## config.mk

```make
export PLATFORM = asap7
export DESIGN_NAME = fnv_digest_stream_flat
export DESIGN_NICKNAME = d
export VERILOG_FILES = /design/src/rtl/fnv_digest_stream_if.sv /design/src/rtl/fnv_digest_stream.sv /design/src/flat_wrapper.sv
export SDC_FILE = /design/constraint.sdc
export NUM_CORES = 1
export LEC_CHECK = 0
export BUFFER_PORTS_ARGS = -buffer_cell BUFx2_ASAP7_75t_R
export CORE_ASPECT_RATIO = 0.6
export CORE_MARGIN = 1
export CORE_UTILIZATION = 35
export CORNER = BC
export CTS_CLUSTER_DIAMETER = 25
export DETAILED_ROUTE_END_ITERATION = 7
export PLACE_DENSITY = 0.53
export SLEW_MARGIN = 10
export SYNTH_ARGS = -nofsm -noshare
export SYNTH_HDL_FRONTEND = slang
export SYNTH_SLANG_ARGS = --single-unit
```

## constraint.sdc

```tcl
# times in ps, capacitances in fF
create_clock -name clk -period 1260 [get_ports clk]
set_input_delay 315 -clock clk [delete_from_list [all_inputs] [get_ports clk]]
set_output_delay 315 -clock clk [all_outputs]
set_load 1 [all_outputs]
```

## src/rtl/fnv_digest_stream_if.sv

```systemverilog
// Byte-stream handshake bundle for the FNV-1a digest engine.
// Master drives message bytes and reads the digest back; slave is the engine.
interface fnv_digest_stream_if;
  logic [7:0]  in_byte;
  logic        in_valid;
  logic        in_last;
  logic        in_ready;
  logic        abort;
  logic [7:0]  out_byte;
  logic        out_valid;
  logic        out_ready;
  logic [31:0] digest;
  logic        digest_valid;
  logic [15:0] byte_count;

  modport master (
    output in_byte, in_valid, in_last, abort, out_ready,
    input  in_ready, out_byte, out_valid, digest, digest_valid, byte_count
  );

  modport slave (
    input  in_byte, in_valid, in_last, abort, out_ready,
    output in_ready, out_byte, out_valid, digest, digest_valid, byte_count
  );
endinterface

```

## src/rtl/fnv_digest_stream.sv

```systemverilog
// FNV-1a 32-bit digest engine: folds one byte per cycle, then serializes
// the latched digest as four bytes on the TX side.
module fnv_digest_stream #(
  parameter logic [31:0] OFFSET_BASIS = 32'h811C9DC5,
  parameter logic [31:0] FNV_PRIME    = 32'h01000193,
  parameter bit          MSB_FIRST    = 1'b1
) (
  input  logic               clk,
  input  logic               reset,
  fnv_digest_stream_if.slave bus
);

  typedef enum logic {ACCEPT, DRAIN} state_e;

  state_e      state_q;
  logic [31:0] hash_q;
  logic [31:0] hash_d;
  logic [31:0] digest_q;
  logic        digest_valid_q;
  logic [15:0] count_q;
  logic [1:0]  idx_q;
  logic [1:0]  lane;
  logic        accept;

  assign accept = (state_q == ACCEPT) && bus.in_valid;
  assign hash_d = (hash_q ^ {24'b0, bus.in_byte}) * FNV_PRIME;

  always_ff @(posedge clk) begin
    if (reset) begin
      state_q        <= ACCEPT;
      hash_q         <= OFFSET_BASIS;
      digest_q       <= 32'h0;
      digest_valid_q <= 1'b0;
      count_q        <= 16'h0;
      idx_q          <= 2'd0;
    end else if (bus.abort) begin
      state_q <= ACCEPT;
      hash_q  <= OFFSET_BASIS;
      count_q <= 16'h0;
      idx_q   <= 2'd0;
    end else begin
      case (state_q)
        ACCEPT: begin
          if (accept) begin
            hash_q <= hash_d;
            // A set digest_valid means this is the first byte of a new message.
            if (digest_valid_q) begin
              count_q        <= 16'd1;
              digest_valid_q <= 1'b0;
            end else if (count_q != 16'hFFFF) begin
              count_q <= count_q + 16'd1;
            end
            if (bus.in_last) begin
              digest_q       <= hash_d;
              digest_valid_q <= 1'b1;
              idx_q          <= 2'd0;
              state_q        <= DRAIN;
            end
          end
        end
        DRAIN: begin
          if (bus.out_ready) begin
            idx_q <= idx_q + 2'd1;
            if (idx_q == 2'd3) begin
              hash_q  <= OFFSET_BASIS;
              state_q <= ACCEPT;
            end
          end
        end
        default: state_q <= ACCEPT;
      endcase
    end
  end

  // Outputs decode only registered state, so nothing on in_* reaches out_*.
  assign lane             = MSB_FIRST ? ~idx_q : idx_q;
  assign bus.in_ready     = (state_q == ACCEPT);
  assign bus.out_valid    = (state_q == DRAIN);
  assign bus.out_byte     = (state_q == DRAIN) ? digest_q[{lane, 3'b000} +: 8] : 8'h00;
  assign bus.digest       = digest_q;
  assign bus.digest_valid = digest_valid_q;
  assign bus.byte_count   = count_q;

endmodule

```

## src/flat_wrapper.sv

```systemverilog
// flat-port wrapper written by rule: the top's interface ports become plain ports
module fnv_digest_stream_flat 
#(
  parameter logic [31:0] OFFSET_BASIS = 32'h811C9DC5,
  parameter logic [31:0] FNV_PRIME    = 32'h01000193,
  parameter bit          MSB_FIRST    = 1'b1
)
  (clk, reset, bus_in_byte, bus_in_valid, bus_in_last, bus_abort, bus_out_ready, bus_in_ready, bus_out_byte, bus_out_valid, bus_digest, bus_digest_valid, bus_byte_count);
  fnv_digest_stream_if bus_i ();
  input  logic clk;
  input  logic reset;
  input wire logic [$bits(bus_i.in_byte)-1:0] bus_in_byte;
  input wire logic [$bits(bus_i.in_valid)-1:0] bus_in_valid;
  input wire logic [$bits(bus_i.in_last)-1:0] bus_in_last;
  input wire logic [$bits(bus_i.abort)-1:0] bus_abort;
  input wire logic [$bits(bus_i.out_ready)-1:0] bus_out_ready;
  output wire logic [$bits(bus_i.in_ready)-1:0] bus_in_ready;
  output wire logic [$bits(bus_i.out_byte)-1:0] bus_out_byte;
  output wire logic [$bits(bus_i.out_valid)-1:0] bus_out_valid;
  output wire logic [$bits(bus_i.digest)-1:0] bus_digest;
  output wire logic [$bits(bus_i.digest_valid)-1:0] bus_digest_valid;
  output wire logic [$bits(bus_i.byte_count)-1:0] bus_byte_count;
  assign bus_i.in_byte = bus_in_byte;
  assign bus_i.in_valid = bus_in_valid;
  assign bus_i.in_last = bus_in_last;
  assign bus_i.abort = bus_abort;
  assign bus_i.out_ready = bus_out_ready;
  assign bus_in_ready = bus_i.in_ready;
  assign bus_out_byte = bus_i.out_byte;
  assign bus_out_valid = bus_i.out_valid;
  assign bus_digest = bus_i.digest;
  assign bus_digest_valid = bus_i.digest_valid;
  assign bus_byte_count = bus_i.byte_count;
  fnv_digest_stream #(.OFFSET_BASIS(OFFSET_BASIS), .FNV_PRIME(FNV_PRIME), .MSB_FIRST(MSB_FIRST)) u_core (.clk(clk), .reset(reset), .bus(bus_i));
endmodule
```

==> results of run 1 <==
worst max path at each step:
stage	slack [ps]	from	endpoint	depth (start not counted)
floorplan	421	bus_in_byte[1]	u_core.bus.digest[23]	19
global placement	388	bus_in_byte[0]	u_core.bus.digest[23]	19
detailed placement	380	bus_in_byte[0]	u_core.bus.digest[23]	19
CTS	436	bus_in_byte[0]	u_core.bus.digest[23]	19
global route	419	bus_in_byte[0]	u_core.bus.digest[23]	19
finish	430	bus_in_byte[0]	u_core.bus.digest[23]	19
Yosys cell counts, drive strengths merged, types with 22 or more instances:
cell and instances:
OR2 23, OAI22 22, AND3 31, OA21 80, AO21 51, FA 53, OR3 53, NAND2 110
NOR2 50, OA211 52, XOR2 72, BUF 71, AND2 82, XNOR2 133, INV 160, DFFHQN 84
MAJ 58
worst max-delay path: stages:
cell and delay (ps):
BUFx2 16, XOR2x2 44, AND2x2 22, XNOR2x2 25
XNOR2x2 28, OR3x1 25, FAx1 47, XOR2x2 31
FAx1 76, MAJx2 40, OR3x1 27, OR3x1 24
OA31x2 20, AND3x1 14, OA21x2 19, OA211x2 27
XOR2x2 29, NAND2x1 6, OA211x2 29
per-stage QoR:
stage,utilization [%],setup WS (ps),area [µm²],std cells
after floorplan,-,421.0,152.0,1272
after global placement,36.61,387.9,156.5,1423
after detailed placement,36.61,380.4,156.5,1423
after CTS,37.34,435.6,159.7,1439
after global routing,37.34,418.7,159.7,1439
final,37.34,430.5,159.7,1439
flip-flops by register name, indices dropped and copies added, names as in the netlist:
signal and cells:
u_core.bus.digest 32, u_core.hash_q 32, u_core.bus.byte_count 16, u_core.idx_q 2, u_core.bus.digest_valid 1, u_core.bus.out_valid 1
area by class of cell:
class | count | area (µm²) | area share [%]
clock buffers | 12 | 2.522 | 1.580
repair buffers | 74 | 5.424 | 3.397
well taps | 148 | 4.316 | 2.703
clock inverters | 4 | 0.6124 | 0.3836
inverters | 160 | 7.057 | 4.420
flip-flops and latches | 84 | 24.49 | 15.34
multi-input cells | 957 | 115.2 | 72.17
cells by family (layout without fill, tap and decap cells):
logic type,after synthesis,count (layout),synth area share [%]
AO/OA/AOI/OAI,271,271,20.37
XOR/XNOR,205,205,21.67
adder cells (fa/ha/maj),111,111,12.12
buffers and inverters,231,250,8.094
flip-flops,84,84,16.11
AND/OR/NAND/NOR,370,370,21.63
layer usage:
metal | vias to the layer above | wire, µm | track usage (%)
M5 | 0 | 59 | 1.100
M2 | 6257 | 1941 | 26.46
M7 | - | 0 | 0
M3 | 669 | 1557 | 14.29
M1 | 4084 | - | -
M4 | 66 | 406 | 2.582
M6 | 0 | 0 | 0
==> results.py, run 1 <==
metrics = {
    "run_status": {
        "outcome": "finished, final reports clean",
    },
    "detailed_routing": {
        "vias": 11080,
        "routedWlPerCell_um": 2.755,
        "wirelength_um": 3965,
        "post-route-drc-count": 0,
        "ant_nets": 0,
        "viasPerCell": 7.697,
        "initialDrtViolationCount": 260,
        "dr.pass1.iters": 4,
    },
    "global_routing": {
        "grt_max_degree": 47,
        "grt_usage_pct": 9.042,
        "grt-ovfl-total": 0,
        "grt_pass1_vias": 9327,
        "grt_pass1_wl_um": 5750,
    },
    "floorplanning": {
        "rows": 59,
        "pin_count": 73,
        "die_area_um2": 524.4,
        "core_area_um2": 427.5,
        "start_util_pct": 35.56,
        "chipHeight_um": 18.14,
        "die-width_um": 28.91,
    },
    "final_layout": {
        "final_common_cell": "INVx1",
        "area_delta_synth_final_pct": 5.016,
        "nNetsFinal": 1353,
        "drive_gt1_share_pct": 46.63,
        "mostFrequentLayoutCells": "INVx1 (158), XNOR2x2 (129), NAND2x1 (110), DFFHQNx1 (84), AND2x2 (82)",
        "nFillCells": 2111,
        "num_antenna_cells": 0,
    },
    "clock_network": {
        "cts_setup_buffers": 0,
        "cts_num_sinks": 84,
        "path_clk_slew_ps": 14,
        "cts-root-buf": "BUFx8",
        "holdBufCountCts": 0,
        "post_cts_resized": 0,
        "cts.path.max_buffers": 2,
        "cts_made_buffers": 9,
        "cts_tree": "done",
        "htreeDepth": 3,
        "clk_latency_ps": 45,
    },
    "synth": {
        "synth-seq-cells": 84,
        "yosys.area.top_type": "DFFHQNx1",
        "synth_area_per_cell_um2": 0.1195,
        "seq_area_frac_synth_pct": 16.11,
        "synthesis.instances": 1272,
        "ys_top_cells_by_area": "DFFHQNx1 (16%), XNOR2x2 (14%), XOR2x2 (7.5%), FAx1 (7.1%), NAND2x1 (6.3%)",
        "ys_types": 40,
        "netlist_area_um2": 152.0,
        "synthFlopType": "DFFHQNx1",
        "yosysTopAreaCellShare_pct": 16.11,
        "yosysWarningCount": 1,
        "syn_nets": 1339,
        "synthArstFlopShare_pct": 0,
    },
    "sta": {
        "worst_pin_slew_ps": 224.4,
        "hold_slack_ps": 38.66,
        "finalHoldViolCount": 0,
        "rsz0062_at_grt": "no",
        "slew_headroom_pct": 29.87,
        "fin_crit_sh_pct": 65.83,
        "slew_violations": 0,
        "setup_viol": 0,
        "fmax_mhz": 1206,
        "period_needed_ps": 829.5,
        "setup_tns_ps": 0,
        "fin_worst_skew_ps": 3.000,
    },
    "worst_hold_path": {
        "hold_path_depth": 1,
        "hold_class": "reg -> reg",
        "hp-start": "u_core.hash_q[31]",
        "min_to": "u_core.hash_q[31]",
    },
    "setup_path": {
        "cp_max_fo": 13,
        "start_kind": "input port",
        "cp_data_arrival_time_ps": 870,
        "end_kind": "register",
        "r2r_start": "u_core.hash_q[16]",
        "required_ps": 1301,
        "r2r_setup_slack_ps": 637,
        "rr_worst_depth": 19,
        "r2r-end": "u_core.bus.digest[31]",
        "critPathKind": "in -> reg",
    },
    "placement": {
        "port_buffers": 72,
        "gp_congestion": 0.6006,
        "post-dp-hpwl_um": 3180,
    },
    "run": {
        "maxCapViolCount": 0,
    },
}
Power of run 1 is not shown: default switching activity piles up to over one toggle a cycle in this logic, so the estimate is an artifact.
==> run 2, diff against run 1 <==
==> constraint.sdc (replaced) <==
# times in ps, capacitances in fF
create_clock -name clk -period 840 [get_ports clk]
set_input_delay 210 -clock clk [delete_from_list [all_inputs] [get_ports clk]]
set_output_delay 210 -clock clk [all_outputs]
set_load 1 [all_outputs]
==> run 2 against run 1 <==
Sequential share of layout area grew 0.059 points. Setup slack worse by 320 ps. Sequential cell count did not move. Core utilization shrank 0.14 points. Count of clock-buffer cells in the layout stayed put. Global-route usage decreased by 0.11 points. Critical path depth is the same. Final cell count hardly changed. Largest cell class unchanged.
==> results.py, run 2 (synthesized netlist as in run 1, its figures left out) <==
metrics = {
    "final_layout": {
        "final_common_cell": "INVx1",
        "nNetsFinal": 1354,
        "nFillCells": 2162,
        "mostFrequentLayoutCells": "INVx1 (158), XNOR2x2 (129), NAND2x1 (110), DFFHQNx1 (84), AND2x2 (82)",
        "num_antenna_cells": 0,
        "drive_gt1_share_pct": 46.67,
        "area_delta_synth_final_pct": 4.613,
    },
    "global_routing": {
        "grt_pass1_wl_um": 5687,
        "grt_usage_pct": 8.935,
        "grt_max_degree": 47,
        "grt-ovfl-total": 0,
        "grt_pass1_vias": 9360,
    },
    "floorplanning": {
        "start_util_pct": 35.56,
        "rows": 59,
        "chipHeight_um": 18.14,
        "core_area_um2": 427.5,
        "die_area_um2": 524.4,
        "pin_count": 73,
        "die-width_um": 28.91,
    },
    "setup_path": {
        "start_kind": "input port",
        "max_stage_delay_ps": 76,
        "end_kind": "register",
        "cp_max_fo": 13,
        "cp_data_arrival_time_ps": 754,
        "path_cells": "BUFx2 -> XOR2x2 -> AND2x2 -> XNOR2x2 -> XNOR2x2 -> OR3x1 -> FAx1 -> XOR2x2 -> FAx1 -> MAJx2 -> OR3x1 -> OR3x1 -> OA31x2 -> AND3x1 -> OA21x2 -> OA211x2 -> OA31x2 -> XNOR2x1 -> OAI22x1",
        "required_ps": 869,
        "r2r-end": "u_core.hash_q[30]",
        "crit_top_cell": "OR3x1",
        "rr_worst_depth": 18,
        "crit_slowest_cell": "FAx1",
        "r2r_setup_slack_ps": 242,
        "path_delay_family": "adder cells",
        "worst-path-buf-inv": 1,
        "r2r_start": "u_core.hash_q[20]",
        "critPathKind": "in -> reg",
    },
    "sta": {
        "setup_tns_ps": 0,
        "hold_slack_ps": 38.92,
        "rsz0062_at_grt": "no",
        "fin_worst_skew_ps": 2.863,
        "period_needed_ps": 724.7,
        "setup_viol": 0,
        "slew_violations": 0,
        "slew_headroom_pct": 30.66,
        "fmax_mhz": 1380,
        "fin_crit_sh_pct": 86.27,
        "fin_ws_ps": 115.3,
        "worst_pin_slew_ps": 221.9,
        "finalHoldViolCount": 0,
    },
    "worst_hold_path": {
        "min_to": "u_core.hash_q[31]",
        "hold_path_depth": 1,
        "hold_class": "reg -> reg",
        "hp-start": "u_core.hash_q[31]",
    },
    "clock_network": {
        "cts.path.max_buffers": 2,
        "clk_latency_ps": 44,
        "holdBufCountCts": 0,
        "post_cts_resized": 0,
        "cts_made_buffers": 9,
        "cts_setup_buffers": 0,
        "htreeDepth": 3,
        "cts_tree": "done",
        "cts-root-buf": "BUFx8",
        "cts_num_sinks": 84,
        "path_clk_slew_ps": 14,
    },
    "detailed_routing": {
        "routedWlPerCell_um": 2.722,
        "wl_m3_um": 1545,
        "viasPerCell": 7.833,
        "initialDrtViolationCount": 220,
        "dr.pass1.iters": 3,
        "ant_nets": 0,
        "wl_m2_um": 1933,
        "wirelength_um": 3919,
        "dr_wl_m4_um": 379,
        "vias": 11280,
        "post-route-drc-count": 0,
    },
    "placement": {
        "post-dp-hpwl_um": 3148,
        "pre_cts_ws_ps": 67.26,
        "gp_congestion": 0.6115,
        "port_buffers": 72,
    },
    "run": {
        "maxCapViolCount": 0,
    },
    "run_status": {
        "outcome": "finished, final reports clean",
    },
}
## run 2: cell types whose count changed in the layout (fill, tap and decap cells not counted)
cell,previous run,this run
BUFx3,2,3
BUFx24,2,0
INVx6,1,0
BUFx4f,0,1
BUFx2,73,74
INVx5,1,2
## run 2: worst max-delay path by stage
| stage | startpoint | end | slack [ps] | cells past startpoint |
|---|---|---|---|---|
| after floorplan | bus_in_byte[1] | u_core.bus.digest[23] | 106 | 19 |
| after global placement | bus_in_byte[0] | u_core.bus.digest[23] | 73 | 19 |
| after detailed placement | bus_in_byte[0] | u_core.bus.digest[23] | 67 | 19 |
| after CTS | bus_in_byte[0] | u_core.hash_q[27] | 122 | 19 |
| after global routing | bus_in_byte[0] | u_core.bus.digest[23] | 107 | 19 |
| final | bus_in_byte[0] | u_core.hash_q[27] | 115 | 19 |
## run 2: area by class of cell
type                       instances  area [µm²]  area share, %
multi-input combinational        957       115.2          72.45
clock buffer                      12       1.837          1.155
tap                              148       4.316          2.714
clock inverter                     4      0.5978         0.3759
timing repair buffer              75       5.511          3.465
inverter                         160       7.057          4.437
sequential                        84       24.49          15.40
## run 2: stage by stage
stage                     instances  instance area (µm²)  utilization [%]
after detailed placement       1424                156.6            36.63
after CTS                      1440                159.0            37.20
after floorplan                1272                152.0                -
after global placement         1424                156.6            36.63
after global routing           1440                159.0            37.20
final                          1440                159.0            37.20
## run 2: per-layer routing
layer	GRT usage, %	share of wire, %
M5	1.132	1.5
M7	0	0
M2	25.81	49
M3	14.05	39
M6	0	0.026
M4	2.994	9.7
Power of run 2 is left out for the same reason.
